## src/rtl/pll_seq_pkg.sv

```systemverilog
// Shared types, default cycle counts and sizing helpers for the PLL reset sequencer.
package pll_seq_pkg;

    typedef enum logic [2:0] {
        PLL_RST   = 3'd0,
        WAIT_LOCK = 3'd1,
        STABLE    = 3'd2,
        RELEASE   = 3'd3,
        RUN       = 3'd4,
        FAIL      = 3'd5
    } seq_state_t;

    localparam int unsigned DEF_NUM_DOM     = 3;
    localparam int unsigned DEF_ARST_CYC    = 16;
    localparam int unsigned DEF_TIMEOUT_CYC = 65536;
    localparam int unsigned DEF_STABLE_CYC  = 1024;
    localparam int unsigned DEF_STAGE_CYC   = 256;
    localparam int unsigned DEF_MAX_RETRY   = 3;

    // Bits needed to hold values 0..max_val (never less than 1).
    function automatic int unsigned cnt_w(input int unsigned max_val);
        return (max_val < 2) ? 1 : $clog2(max_val + 1);
    endfunction

    // Largest of three counts, used to size a shared counter.
    function automatic int unsigned max3(input int unsigned a, input int unsigned b,
                                         input int unsigned c);
        int unsigned m;
        m = (a > b) ? a : b;
        return (m > c) ? m : c;
    endfunction

endpackage

```

## src/rtl/sync_2ff.sv

```systemverilog
// Generic two-flop synchronizer, async active-high reset to 0. Shared by other CDC bits.
module sync_2ff #(
    parameter int unsigned WIDTH = 1
) (
    input  logic             clk,
    input  logic             rst,
    input  logic [WIDTH-1:0] d,
    output logic [WIDTH-1:0] q
);

    logic [WIDTH-1:0] meta;

    // Two back-to-back flops to settle an asynchronous input.
    always_ff @(posedge clk or posedge rst) begin
        if (rst) begin
            meta <= '0;
            q    <= '0;
        end else begin
            meta <= d;
            q    <= meta;
        end
    end

endmodule

```

## src/rtl/pll_rst_seq.sv

```systemverilog
// PLL reset / lock supervisor with staged release of per-domain active-low resets.
// Runs on the board reference clock. Optional macro LOL_RECOVERY_EN: when defined,
// loss of lock while in RUN drops all domain resets and re-waits for lock.
// Timing constant: with lock present from reset, dom_rst_n[0] rises on rising clk
// edge number ARST_CYC + STABLE_CYC + 2, counting the first edge after rst falls as 1.
// Loss of lock is acted on at the edge after lock_s is seen low.
module pll_rst_seq
    import pll_seq_pkg::*;
#(
    parameter int unsigned NUM_DOM     = DEF_NUM_DOM,
    parameter int unsigned ARST_CYC    = DEF_ARST_CYC,
    parameter int unsigned TIMEOUT_CYC = DEF_TIMEOUT_CYC,
    parameter int unsigned STABLE_CYC  = DEF_STABLE_CYC,
    parameter int unsigned STAGE_CYC   = DEF_STAGE_CYC,
    parameter int unsigned MAX_RETRY   = DEF_MAX_RETRY
) (
    input  logic                           clk,
    input  logic                           rst,
    input  logic                           locked,
    input  logic                           restart,
    output logic                           pll_areset,
    output logic [NUM_DOM-1:0]             dom_rst_n,
    output logic                           seq_done,
    output logic                           seq_fail,
    output logic [$clog2(MAX_RETRY+1)-1:0] retry_cnt
);

    localparam int unsigned CNT_W = cnt_w(max3(ARST_CYC, STABLE_CYC, STAGE_CYC));
    localparam int unsigned TMO_W = cnt_w(TIMEOUT_CYC);
    localparam int unsigned RTY_W = $clog2(MAX_RETRY + 1);
    localparam logic [NUM_DOM-1:0] DOM_FIRST = NUM_DOM'(1);
    localparam logic [NUM_DOM-1:0] DOM_ALL   = '1;

    seq_state_t        state;
    logic [CNT_W-1:0]  cnt;
    logic [TMO_W-1:0]  tmo_cnt;
    logic              lock_s;
    logic [NUM_DOM-1:0] dom_shift;

    sync_2ff #(.WIDTH(1)) u_lock_sync (
        .clk (clk),
        .rst (rst),
        .d   (locked),
        .q   (lock_s)
    );

    // Next release pattern: one more domain out of reset, lowest index first.
    assign dom_shift = (dom_rst_n << 1) | DOM_FIRST;

    // Sequencer state, counters and registered outputs.
    always_ff @(posedge clk or posedge rst) begin
        if (rst) begin
            state      <= PLL_RST;
            cnt        <= '0;
            tmo_cnt    <= '0;
            pll_areset <= 1'b1;
            dom_rst_n  <= '0;
            seq_done   <= 1'b0;
            seq_fail   <= 1'b0;
            retry_cnt  <= '0;
        end else if (restart) begin
            state      <= PLL_RST;
            cnt        <= '0;
            tmo_cnt    <= '0;
            pll_areset <= 1'b1;
            dom_rst_n  <= '0;
            seq_done   <= 1'b0;
            seq_fail   <= 1'b0;
            retry_cnt  <= '0;
        end else begin
            case (state)
                PLL_RST: begin
                    if (cnt == CNT_W'(ARST_CYC - 1)) begin
                        state      <= WAIT_LOCK;
                        pll_areset <= 1'b0;
                        cnt        <= '0;
                        tmo_cnt    <= '0;
                    end else begin
                        cnt <= cnt + CNT_W'(1);
                    end
                end
                WAIT_LOCK: begin
                    if (lock_s) begin
                        state <= STABLE;
                        cnt   <= '0;
                    end else if (tmo_cnt == TMO_W'(TIMEOUT_CYC - 1)) begin
                        tmo_cnt    <= '0;
                        pll_areset <= 1'b1;
                        if (retry_cnt == RTY_W'(MAX_RETRY - 1)) begin
                            state     <= FAIL;
                            seq_fail  <= 1'b1;
                            retry_cnt <= RTY_W'(MAX_RETRY);
                        end else begin
                            state     <= PLL_RST;
                            cnt       <= '0;
                            retry_cnt <= retry_cnt + RTY_W'(1);
                        end
                    end else begin
                        tmo_cnt <= tmo_cnt + TMO_W'(1);
                    end
                end
                STABLE: begin
                    // Timeout count is kept so a flapping lock still times out.
                    if (!lock_s) begin
                        state <= WAIT_LOCK;
                    end else if (cnt == CNT_W'(STABLE_CYC)) begin
                        dom_rst_n <= DOM_FIRST;
                        cnt       <= '0;
                        if (DOM_FIRST == DOM_ALL) begin
                            state    <= RUN;
                            seq_done <= 1'b1;
                        end else begin
                            state <= RELEASE;
                        end
                    end else begin
                        cnt <= cnt + CNT_W'(1);
                    end
                end
                RELEASE: begin
                    if (!lock_s) begin
                        state     <= WAIT_LOCK;
                        dom_rst_n <= '0;
                    end else if (cnt == CNT_W'(STAGE_CYC - 1)) begin
                        cnt       <= '0;
                        dom_rst_n <= dom_shift;
                        if (dom_shift == DOM_ALL) begin
                            state    <= RUN;
                            seq_done <= 1'b1;
                        end
                    end else begin
                        cnt <= cnt + CNT_W'(1);
                    end
                end
                RUN: begin
`ifdef LOL_RECOVERY_EN
                    if (!lock_s) begin
                        state     <= WAIT_LOCK;
                        dom_rst_n <= '0;
                        seq_done  <= 1'b0;
                        retry_cnt <= '0;
                        tmo_cnt   <= '0;
                    end
`else
                    state <= RUN;
`endif
                end
                FAIL: begin
                    state <= FAIL;
                end
                default: begin
                    state      <= PLL_RST;
                    cnt        <= '0;
                    pll_areset <= 1'b1;
                    dom_rst_n  <= '0;
                    seq_done   <= 1'b0;
                end
            endcase
        end
    end

endmodule

```

## config.mk

```make
export PLATFORM = ihp-sg13g2
export DESIGN_NAME = pll_rst_seq
export DESIGN_NICKNAME = d
export VERILOG_FILES = /design/src/rtl/pll_seq_pkg.sv /design/src/rtl/sync_2ff.sv /design/src/rtl/pll_rst_seq.sv
export SDC_FILE = /design/constraint.sdc
export NUM_CORES = 1
export LEC_CHECK = 0
export ABC_CLOCK_PERIOD_IN_PS = 1900
export BUFFER_PORTS_ARGS = -buffer_cell sg13g2_buf_2
export CAP_MARGIN = 20
export CORE_UTILIZATION = 50
export DETAILED_ROUTE_END_ITERATION = 16
export PLACE_DENSITY = 0.72
export SLEW_MARGIN = 20
export SYNTH_ARGS = -nofsm -noshare
export SYNTH_HDL_FRONTEND = slang
export SYNTH_SLANG_ARGS = --single-unit
```

## constraint.sdc

```tcl
create_clock -name clk -period 1.9 [get_ports clk]
set_input_delay 0.38 -clock clk [delete_from_list [all_inputs] [get_ports clk]]
set_output_delay 0.38 -clock clk [all_outputs]
set_load 0.005 [all_outputs]
```

Word-level counts from Yosys, hierarchy flattened
Index checks and enable logic that the tools add are counted.
{"block": "word_totals", "register_bits": 41}
{"block": "op_classes", "muxes": 52, "n_eq_ne": 29, "reduce_logical": 17, "add_sub_neg": 3}
{"cell": "$mux W11", "n": 9}
{"cell": "$mux W17", "n": 4}
{"cell": "$pmux W11 S5", "n": 1}
{"cell": "$mux W3", "n": 15}
{"cell": "$pmux W17 S2", "n": 1}
{"cell": "$ne A3 B3 Y1 const B", "n": 6}
{"cell": "$pmux W3 S6", "n": 1}
{"cell": "$add A17 B1 Y17 const B", "n": 1}
{"cell": "$eq A17 B16 Y1 const B", "n": 1}
{"cell": "$reduce_and A4 Y1", "n": 4}
{"cell": "$mux W1", "n": 13}
{"cell": "$ne A4 B4 Y1 const B", "n": 3}
{"cell": "$add A11 B1 Y11 const B", "n": 1}
{"cell": "$eq A11 B11 Y1 const B", "n": 1}
{"cell": "$eq A11 B4 Y1 const B", "n": 1}
{"cell": "$eq A11 B8 Y1 const B", "n": 1}
{"cell": "$mux W2", "n": 5}
{"cell": "$reduce_and A5 Y1", "n": 2}
{"cell": "$pmux W3 S3", "n": 1}
{"cell": "$ne A2 B1 Y1 const B", "n": 4}
{"cell": "$ne A4 B3 Y1 const B", "n": 2}
{"cell": "$reduce_or A4 Y1", "n": 2}
{"cell": "$eq A3 B2 Y1 const B", "n": 2}
{"cell": "$eq A3 B3 Y1 const B", "n": 2}
{"cell": "other kinds (13)", "n": 18}

Logic depth before layout (Yosys ltp)
Gate-level depths: netlist (run 1).
{"block": "logic_depth", "word_depth": 6, "depth_mapped": 10}

Cells and area by module
Synthesis (run 1) repeated with hierarchy kept, for this count alone.
{"block": "unflattened", "cells_unflattened": 287, "area_unflattened_um2": 4356.3}
{"module": "pll_rst_seq", "area_per_inst_um2": 4251.1, "seq_area_each_um2": 1910.6, "cells_each": 284, "instances": 1}
{"module": "sync_2ff", "area_per_inst_um2": 105.2, "seq_area_each_um2": 98.0, "cells_each": 3, "instances": 1}

Least setup slack after synthesis (run 1)
OpenSTA, ideal clock, no wires.
{"block": "synth_path", "kind": "input to register", "startpoint": "input port restart", "endpoint": "register cnt[7]", "setup_ns": 0.128, "setup_slack_ns": 0.548, "t_arrival_ns": 1.224, "path_buffers": 3, "path_stages": 9, "cell_sequence": "or2_1 buf_2 nor3_2 a21oi_1 a21o_1 buf_4 or2_1 buf_4 o21ai_1"}
{"block": "synth_via", "elab_chain_cells": 2, "elab_cells_between_ends": 7}
{"item": "from (decl)", "line": "pll_rst_seq.sv:20", "source": "input logic restart,"}
{"item": "$ne A4 B3 Y1 (no line), or another cell as far along"}
{"item": "$reduce_and A5 Y1 (no line)"}
{"item": "to (signal assigned)", "line": "pll_rst_seq.sv:79", "source": "cnt <= cnt + CNT_W'(1);"}
{"item": "to (signal assigned)", "line": "pll_rst_seq.sv:116", "source": "cnt <= cnt + CNT_W'(1);"}
{"item": "to (signal assigned)", "line": "pll_rst_seq.sv:131", "source": "cnt <= cnt + CNT_W'(1);"}
{"item": "to (decl)", "line": "pll_rst_seq.sv:35", "source": "logic [CNT_W-1:0] cnt;"}
Parallel ways exist; a longest one is shown, timed or not.
A chain may end at the register's enable or synchronous reset.

Worst setup path after layout (run 1)
{"block": "layout_path", "startpoint": "register tmo_cnt[0]", "endpoint": "register cnt[0]"}
{"block": "layout_via", "elab_chain_cells": 3}
{"item": "from (decl)", "line": "pll_rst_seq.sv:36", "source": "logic [TMO_W-1:0] tmo_cnt;"}
{"item": "from (signal assigned)", "line": "pll_rst_seq.sv:99", "source": "tmo_cnt <= tmo_cnt + TMO_W'(1);"}
{"item": "$eq A17 B16 Y1", "line": "pll_rst_seq.sv:86", "source": "end else if (tmo_cnt == TMO_W'(TIMEOUT_CYC - 1)) begin"}
{"item": "$ne A4 B3 Y1 (no line)"}
{"item": "$reduce_and A5 Y1 (no line)"}
No other way between the ends.

==> results of run 1 <==
-- synth_stat cells --
cell	number
dfrbpq_1	41
o21ai_1	38
nand2_1	25
nor2_1	22
a21oi_1	21
nand3_1	15
inv_1	10
a21o_1	9
nor2b_1	8
nor3_1	8
buf_1	7
nand4_1	7
xor2_1	7
buf_4	6
or2_1	6
and2_1	5
and4_1	5
mux2_1	5
nor4_1	5
and3_1	4
buf_2	4
nand2b_1	4
a22oi_1	3
nand3b_1	3
or4_1	3
a221oi_1	2
buf_8	2
nor3_2	2
a21oi_2	1
nor2_2	1
or3_1	1
-- per-stage QoR --
stage	instance area [um2]	std cells	total power, mW	hold slack, ns
global route	4552	308	2.148	0.1926
detailed placement	4384	292	1.677	0.1865
global placement	4384	292	1.674	0.1847
floorplan	4353	280	1.623	0.1836
finish	4552	308	2.043	0.1968
CTS	4552	308	2.059	0.1989
-- metal layers --
| metal | track usage | vias up |
|---|---|---|
| Metal1 | - | 1068 |
| Metal2 | 0.1451 | 872 |
| Metal3 | 0.1003 | 18 |
| Metal4 | 0 | 0 |
| Metal5 | 0 | - |
-- cell type report --
| type | instances | area (um2) | area share |
|---|---|---|---|
| multi-input combinational | 210 | 2068 | 0.4544 |
| sequential | 41 | 2009 | 0.4412 |
| timing repair buffer | 31 | 252.2 | 0.05540 |
| clock buffer | 9 | 130.6 | 0.02870 |
| inverter | 10 | 54.43 | 0.01196 |
| clock inverter | 7 | 38.10 | 0.008370 |
-- state kept, by name, summed over array words and instances, names as in the netlist --
| name | count |
|---|---|
| tmo_cnt | 17 |
| cnt | 11 |
| dom_rst_n | 3 |
| state | 3 |
| retry_cnt | 2 |
| pll_areset | 1 |
| seq_done | 1 |
| seq_fail | 1 |
| u_lock_sync.meta | 1 |
| u_lock_sync.q | 1 |
-- cells by family after synthesis --
family,after synthesis
simple gates,124
compound gates,74
buf+inv,29
xor+xnor,7
mux,5
flops,41
-- power by group through the flow --
stage / Combinational (mW) / Clock (mW) / Sequential (mW)
after floorplan: 0.340 / 0 / 1.28
after detailed placement: 0.377 / 0 / 1.30
after CTS: 0.379 / 0.395 / 1.29
after global routing: 0.429 / 0.427 / 1.29
final: 0.379 / 0.378 / 1.29
after global placement: 0.373 / 0 / 1.30
-- critical path, stage by stage (launching register included) --
cell      delay (ns)
dfrbpq_1        0.25
and4_1          0.25
and4_1          0.26
a21oi_2         0.10
a21o_1          0.19
buf_1           0.15
nor3_1          0.12
a21o_1          0.09
-- worst max-delay path by stage --
stage / end / depth (start not counted) / slack (ns)
floorplan: cnt[7] / 9 / 0.55
global placement: cnt[6] / 7 / 0.33
detailed placement: cnt[9] / 8 / 0.29
CTS: cnt[0] / 7 / 0.35
global route: tmo_cnt[11] / 7 / 0.18
finish: cnt[0] / 7 / 0.37
-- placed cells by master, fill, tap and decap left out, types with 3 or more instances in the layout --
cell and instances:
nand2b_1 4, o21ai_1 38, mux2_1 5, and2_1 5
nor3_1 8, xor2_1 7, nand4_1 7, dfrbpq_1 41
nor2b_1 8, a21oi_1 21, nand2_1 25, inv_1 17
buf_4 10, nand3_1 15, nor4_1 5, or2_1 6
and3_1 4, buf_2 11, and4_1 5, a22oi_1 3
nand3b_1 3, or4_1 3, buf_1 19, a21o_1 9
nor2_1 22
==> results.json, run 1 <==
{
  "status": "complete, no violations",
  "taps": 0,
  "post_cts.repair.setup_buffers": 0,
  "worst_slack_ns": 0.3652,
  "finalCriticalPeriod_ns": 1.535,
  "start_util": 0.5179,
  "topRoutingLayerUsed": "Metal4",
  "maxCapViolations": 0,
  "synth_largest_area_cell": "dfrbpq_1",
  "avgSynthCellArea_um2": 15.55,
  "wl_um": 6483,
  "pwr-share-seq": 0.629,
  "worst-r2r-cell-count": 7,
  "synth_nets": 284,
  "leakagePower_nw": 261.0,
  "clock_skew_ns": 0.004577,
  "p_clk_frac": 0.185,
  "synth_compound_area_frac": 0.1667,
  "hold_depth": 0,
  "grt_pass1_wl_um": 11000,
  "grt_max_degree": 9,
  "yosysSeqAreaShare": 0.4615,
  "yosysUniqueCellTypes": 31,
  "rows": 24,
  "wl_metal2_um": 3424,
  "p_int_mw": 1.563,
  "fin_tns_setup_ns": 0,
  "post-route-util": 0.5417,
  "hold_end": "u_lock_sync.q",
  "synth_area_mm2": 0.004353,
  "antenna_found_initial": 0,
  "power_density_mw_per_mm2": 448.8,
  "p_sw_uw": 480.0,
  "hp-class": "flop to flop",
  "swShare": 0.2350,
  "synthXorXnorAreaFrac": 0.02334,
  "area_growth_pct": 4.585,
  "root_buffer": "buf_4",
  "via_count": 1958,
  "num_io_pins": 12,
  "cp.required_ns": 2.01,
  "drive_gt1_frac": 0.08117,
  "drv_fanout": 0,
  "startpoint_type": "flop",
  "synth.top_cell.area_share": 0.4615,
  "syn_inst": 280,
  "slew_headroom": 0.8804,
  "drv_slew": 0,
  "nets": 307,
  "grt-ovfl-total": 0,
  "ir_drop_v": 0.002424,
  "die-area_mm2": 0.01646,
  "wl_metal3_um": 3006,
  "nFillCells": 463,
  "synth_comb_area_leader": "simple AND/OR/NAND/NOR gates",
  "numCtsBuffers": 9,
  "synth-simple-area-share": 0.2643,
  "antenna_cells": 0,
  "crit_arrival_ns": 1.65,
  "cts_max_level": 3,
  "final-setup-viol-count": 0,
  "synth_warnings": 1,
  "wl_metal4_um": 52,
  "clk_latency_ns": 0.23,
  "cts.sinks": 41,
  "grt_use_total": 0.06013,
  "clock.fmax_ghz": 0.6515,
  "clockBufferDepth": 2,
  "timing.rr.start": "tmo_cnt[0]",
  "grt_pass1_vias": 1934,
  "ys_ff_latch": 41,
  "ant_nets": 0,
  "criticalPathCategory": "flop to flop",
  "min_from": "u_lock_sync.meta",
  "core_mm2": 0.008404,
  "dp_hpwl_um": 4837,
  "startpoint": "tmo_cnt[0]",
  "cts_tree": "built",
  "initialDrtViolationCount": 84,
  "die_w_um": 128.3,
  "die_y_um": 128.3,
  "timing_hold_violations_final": 0,
  "drc": 0,
  "tightestPinTransition_ns": 0.2999,
  "place_ws_ns": 0.2913,
  "hold_buffers": 0,
  "rrSetupSlack_ns": 0.37,
  "post-route-period-util": 0.8078,
  "crit_fanout": 7,
  "place.gp.congestion": 0.4670,
  "synth_area_leaders": "dfrbpq_1 46%, o21ai_1 7.9%, a21oi_1 4.4%",
  "vias_per_cell": 6.357,
  "numPortBuffers": 11,
  "combinationalPowerShare": 0.186,
  "r2r-end": "cnt[0]",
  "drt-pass1-iter-count": 4,
  "rsz0062_at_grt": "false",
  "synth_mux_area_frac": 0.02084,
  "wire_per_inst_um": 21.05,
  "clkTransAtPathRegs_ns": 0.04,
  "cts_resized": 0,
  "cp-end-kind": "flop"
}
Note: power is estimated with default switching activity, not from simulation.
==> inputs of run 2 (changes only) <==
ABC_CLOCK_PERIOD_IN_PS = 1500   (was 1900)
clock period = 1.5 ns   (was 1.9 ns; I/O delays follow)
==> results.json, run 2 (synthesis gave the netlist of run 1 again) <==
{
  "power_density_mw_per_mm2": 559.4,
  "hold_buffers": 0,
  "wire_per_inst_um": 20.71,
  "crit_buf_inv": 2,
  "grt_use_total": 0.06019,
  "crit_arrival_ns": 1.46,
  "via_count": 2080,
  "cts_tree": "built",
  "slew_headroom": 0.8972,
  "status": "complete, no violations",
  "vias_per_cell": 6.440,
  "grt_max_degree": 9,
  "startpoint": "cnt[5]",
  "tightestPinTransition_ns": 0.2577,
  "die-area_mm2": 0.01646,
  "maxCapViolations": 0,
  "startpoint_type": "flop",
  "numPortBuffers": 11,
  "crit_fanout": 8,
  "fin_tns_setup_ns": 0,
  "initialDrtViolationCount": 117,
  "timing.rr.start": "cnt[5]",
  "top_regs": "tmo_cnt x17, cnt x11",
  "num_io_pins": 12,
  "finalCriticalPeriod_ns": 1.366,
  "clockBufferDepth": 2,
  "rsz0062_at_grt": "false",
  "min_from": "locked",
  "drv_fanout": 0,
  "cp_slowest_cell": "dfrbpq_1",
  "die_w_um": 128.3,
  "drt-pass1-iter-count": 4,
  "final_cell_mix": "39 x dfrbpq_1, 38 x o21ai_1, 27 x buf_1",
  "root_buffer": "buf_4",
  "timing_hold_violations_final": 0,
  "cp_cell_sequence": "nor4_2 > nand3_1 > buf_1 > a21o_2 > buf_2 > nor3_1 > a21oi_1 > o21ai_1",
  "cts.sinks": 41,
  "cp_slowest_stage_delay_ns": 0.22,
  "die_y_um": 128.3,
  "top_register": "tmo_cnt",
  "drv_slew": 0,
  "drc": 0,
  "final-setup-viol-count": 0,
  "core_mm2": 0.008404,
  "clock_skew_ns": 0.005887,
  "dp_hpwl_um": 5058,
  "grt_pass1_wl_um": 10990,
  "cts_max_level": 3,
  "leakagePower_nw": 251.0,
  "antenna_found_initial": 0,
  "grt_pass1_vias": 2047,
  "largest_register_ffs": 17,
  "grt-ovfl-total": 0,
  "drive_gt1_frac": 0.1115,
  "cp-end-kind": "flop",
  "antenna_cells": 0,
  "hp-class": "primary input to flop",
  "post-route-util": 0.5633,
  "cp.required_ns": 1.59,
  "numCtsBuffers": 9,
  "nets": 322,
  "ir_drop_v": 0.004235,
  "place.gp.congestion": 0.4705,
  "start_util": 0.5179,
  "taps": 0,
  "clk_latency_ns": 0.23,
  "post-route-period-util": 0.9105,
  "area_growth_pct": 8.754,
  "clkTransAtPathRegs_ns": 0.04,
  "wl_um": 6688,
  "ant_nets": 0,
  "criticalPathCategory": "flop to flop",
  "clock.fmax_ghz": 0.7322,
  "cp_top_family": "simple AND/OR/NAND/NOR gates",
  "final_common_cell": "dfrbpq_1",
  "rows": 24
}
run 2: cell types whose count changed in the layout (fill, tap and decap cells not counted), sizes merged:
cell | previous run | this run
buf | 40 | 55
run 2: worst paths after layout:
check	end	slack, ns	cells past startpoint
max in group asynchronous	tmo_cnt[16]	0.75	4
setup reg to reg	tmo_cnt[2]	0.13	8
setup / recovery	tmo_cnt[2]	0.13	8
hold / removal	u_lock_sync.meta	0.16	1
min in group asynchronous	tmo_cnt[4]	0.46	2
hold reg to reg	u_lock_sync.q	0.20	0
run 2: metal layers:
| layer | track usage | vias to the layer above | wire (um) |
|---|---|---|---|
| Metal3 | 0.09787 | 64 | 2992 |
| Metal2 | 0.1465 | 913 | 3345 |
| Metal1 | - | 1103 | - |
| Metal5 | 0 | - | 0 |
| Metal4 | 0.002035 | 0 | 350 |
run 2: area by class of cell:
cell class                      instances  area, um2
Multi-Input combinational cell        210       2081
Sequential cell                        41       2012
Timing Repair Buffer                   46      417.3
Fill cell                             464       3671
Clock inverter                          7      38.10
Clock buffer                            9      130.6
Inverter                               10      54.43
run 2: metrics by stage:
step           worst slack [ns]  std cells  area [um2]  hold WS, ns  power [mW]
2_1_floorplan            0.1697        280        4353       0.1836       2.056
3_3_place_gp            0.05924        307        4541       0.1847       2.164
3_5_place_dp            0.05604        307        4541       0.1842       2.170
4_1_cts                 0.04021        323        4710       0.1367       2.654
5_1_grt                0.008055        323        4734       0.1157       2.782
6_report                 0.1342        323        4734       0.1558       2.648
run 2: what timing repair did:
| action | CTS | global route |
|---|---|---|
| setup buffers | 0 | 0 |
| resized for setup | 0 | 6 |
| endpoints found under the setup margin | 0 | 17 |
run 2: power breakdown:
| group | switching, mW | total (mW) | internal (mW) |
|---|---|---|---|
| clock | 0.247 | 0.482 | 0.234 |
| sequential | 0.0514 | 1.63 | 1.58 |
| combinational | 0.322 | 0.538 | 0.215 |
==> inputs of run 3 (changes only) <==
CAP_MARGIN = 5   (was 20)
PLACE_DENSITY = not set   (was 0.72)
PLACE_DENSITY_LB_ADDON = 0.15   (was not set)
==> results.json, run 3 (synthesis gave the netlist of run 1 again) <==
{
  "status": "complete, no violations",
  "num_io_pins": 12,
  "numCtsBuffers": 9,
  "taps": 0,
  "die-area_mm2": 0.01646,
  "cts_max_level": 3,
  "drt-pass1-iter-count": 4,
  "maxCapViolations": 0,
  "dp_hpwl_um": 5306,
  "cts.sinks": 41,
  "ir_drop_v": 0.003724,
  "startpoint_type": "flop",
  "crit_fanout": 8,
  "finalCriticalPeriod_ns": 1.388,
  "clk_latency_ns": 0.23,
  "cts_tree": "built",
  "worst_slack_ns": 0.1115,
  "drc": 0,
  "grt_use_total": 0.06373,
  "antenna_found_initial": 0,
  "initialDrtViolationCount": 110,
  "wl_um": 7021,
  "timing_hold_violations_final": 0,
  "tightestPinTransition_ns": 0.2487,
  "die_w_um": 128.3,
  "clock_skew_ns": 0.004543,
  "cp-end-kind": "flop",
  "clock.fmax_ghz": 0.7202,
  "largest_register_ffs": 17,
  "drive_gt1_frac": 0.09907,
  "die_y_um": 128.3,
  "grt-ovfl-total": 0,
  "criticalPathCategory": "flop to flop",
  "total_power_mw": 2.650,
  "rows": 24,
  "nFillCells": 477,
  "nets": 322,
  "hold_buffers": 0,
  "root_buffer": "buf_4",
  "post-route-util": 0.5566,
  "vias_per_cell": 6.483,
  "drv_fanout": 0,
  "cp.required_ns": 1.61,
  "start_util": 0.5179,
  "numPortBuffers": 11,
  "cp_top_family": "buffers and inverters",
  "holdWs_ns": 0.1527,
  "clockBufferDepth": 2,
  "drv_slew": 0,
  "antenna_cells": 0,
  "core_mm2": 0.008404,
  "clkTransAtPathRegs_ns": 0.05,
  "final_common_cell": "dfrbpq_1",
  "crit_buf_inv": 3,
  "top_register": "tmo_cnt",
  "grt_pass1_wl_um": 11890,
  "grt_pass1_vias": 2105,
  "cp_slowest_stage_delay_ns": 0.24,
  "place_ws_ns": 0.04325,
  "via_count": 2094,
  "cp_cell_sequence": "nor4_2 > nand3_1 > buf_1 > a21o_1 > buf_2 > buf_1 > o21ai_1 > o21ai_1",
  "power_density_mw_per_mm2": 566.6,
  "post-route-period-util": 0.9256,
  "area_growth_pct": 7.461,
  "top_regs": "tmo_cnt x17, cnt x11",
  "ant_nets": 0,
  "place.gp.congestion": 0.4735,
  "crit_arrival_ns": 1.50,
  "leakagePower_nw": 250.1,
  "cp_slowest_cell": "dfrbpq_1",
  "final-setup-viol-count": 0,
  "grt_max_degree": 9,
  "slew_headroom": 0.9008,
  "hp-class": "primary input to flop",
  "final_cell_mix": "39 x dfrbpq_1, 38 x o21ai_1, 30 x buf_1",
  "wire_per_inst_um": 21.74
}
==> run 3: repair_timing <==
action / in CTS / in global routing
hold endpoints to repair: 0 / 0
gates resized for setup: 0 / 4
endpoints found under the setup margin: 0 / 16
setup buffers: 0 / 0
==> run 3: per-layer routing <==
metal   global-route usage  vias to the layer above  wire (um)
Metal2              0.1616                      947       3784
Metal1                   -                     1097          -
Metal4                   0                        0        160
Metal3              0.1003                       50       3077
Metal5                   0                        -          0
==> run 3: final timing paths <==
path                                        from               end  slack (ns)  cells after the start
min in group asynchronous                    rst            cnt[6]        0.38                      2
worst min register to register  u_lock_sync.meta     u_lock_sync.q        0.20                      0
worst max-delay path                      cnt[6]        tmo_cnt[4]        0.11                      8
worst min-delay path                      locked  u_lock_sync.meta        0.15                      1
max in group asynchronous                    rst      retry_cnt[1]        0.75                      4
worst max register to register            cnt[6]        tmo_cnt[4]        0.11                      8
==> run 3: report_power, final <==
group          switching [mW]  total, mW  internal [mW]
clock network           0.261      0.496          0.234
registers              0.0530       1.63           1.58
logic                   0.329      0.526          0.197
total                   0.643       2.65           2.01
==> run 3: metrics by stage <==
| stage | setup TNS [ns] | area (um2) | cells |
|---|---|---|---|
| floorplan | 0 | 4353 | 280 |
| global placement | 0 | 4492 | 307 |
| detailed placement | 0 | 4492 | 307 |
| CTS | 0 | 4661 | 323 |
| global route | -0.01302 | 4678 | 323 |
| finish | 0 | 4678 | 323 |
==> run 3: area by class of cell <==
type	count	area, um2	area share
clock inverters	7	38.10	0.008146
clock buffers	9	130.6	0.02793
repair buffers	46	362.9	0.07758
flip-flops and latches	41	2012	0.4302
multi-input cells	210	2079	0.4445
inverters	10	54.43	0.01164
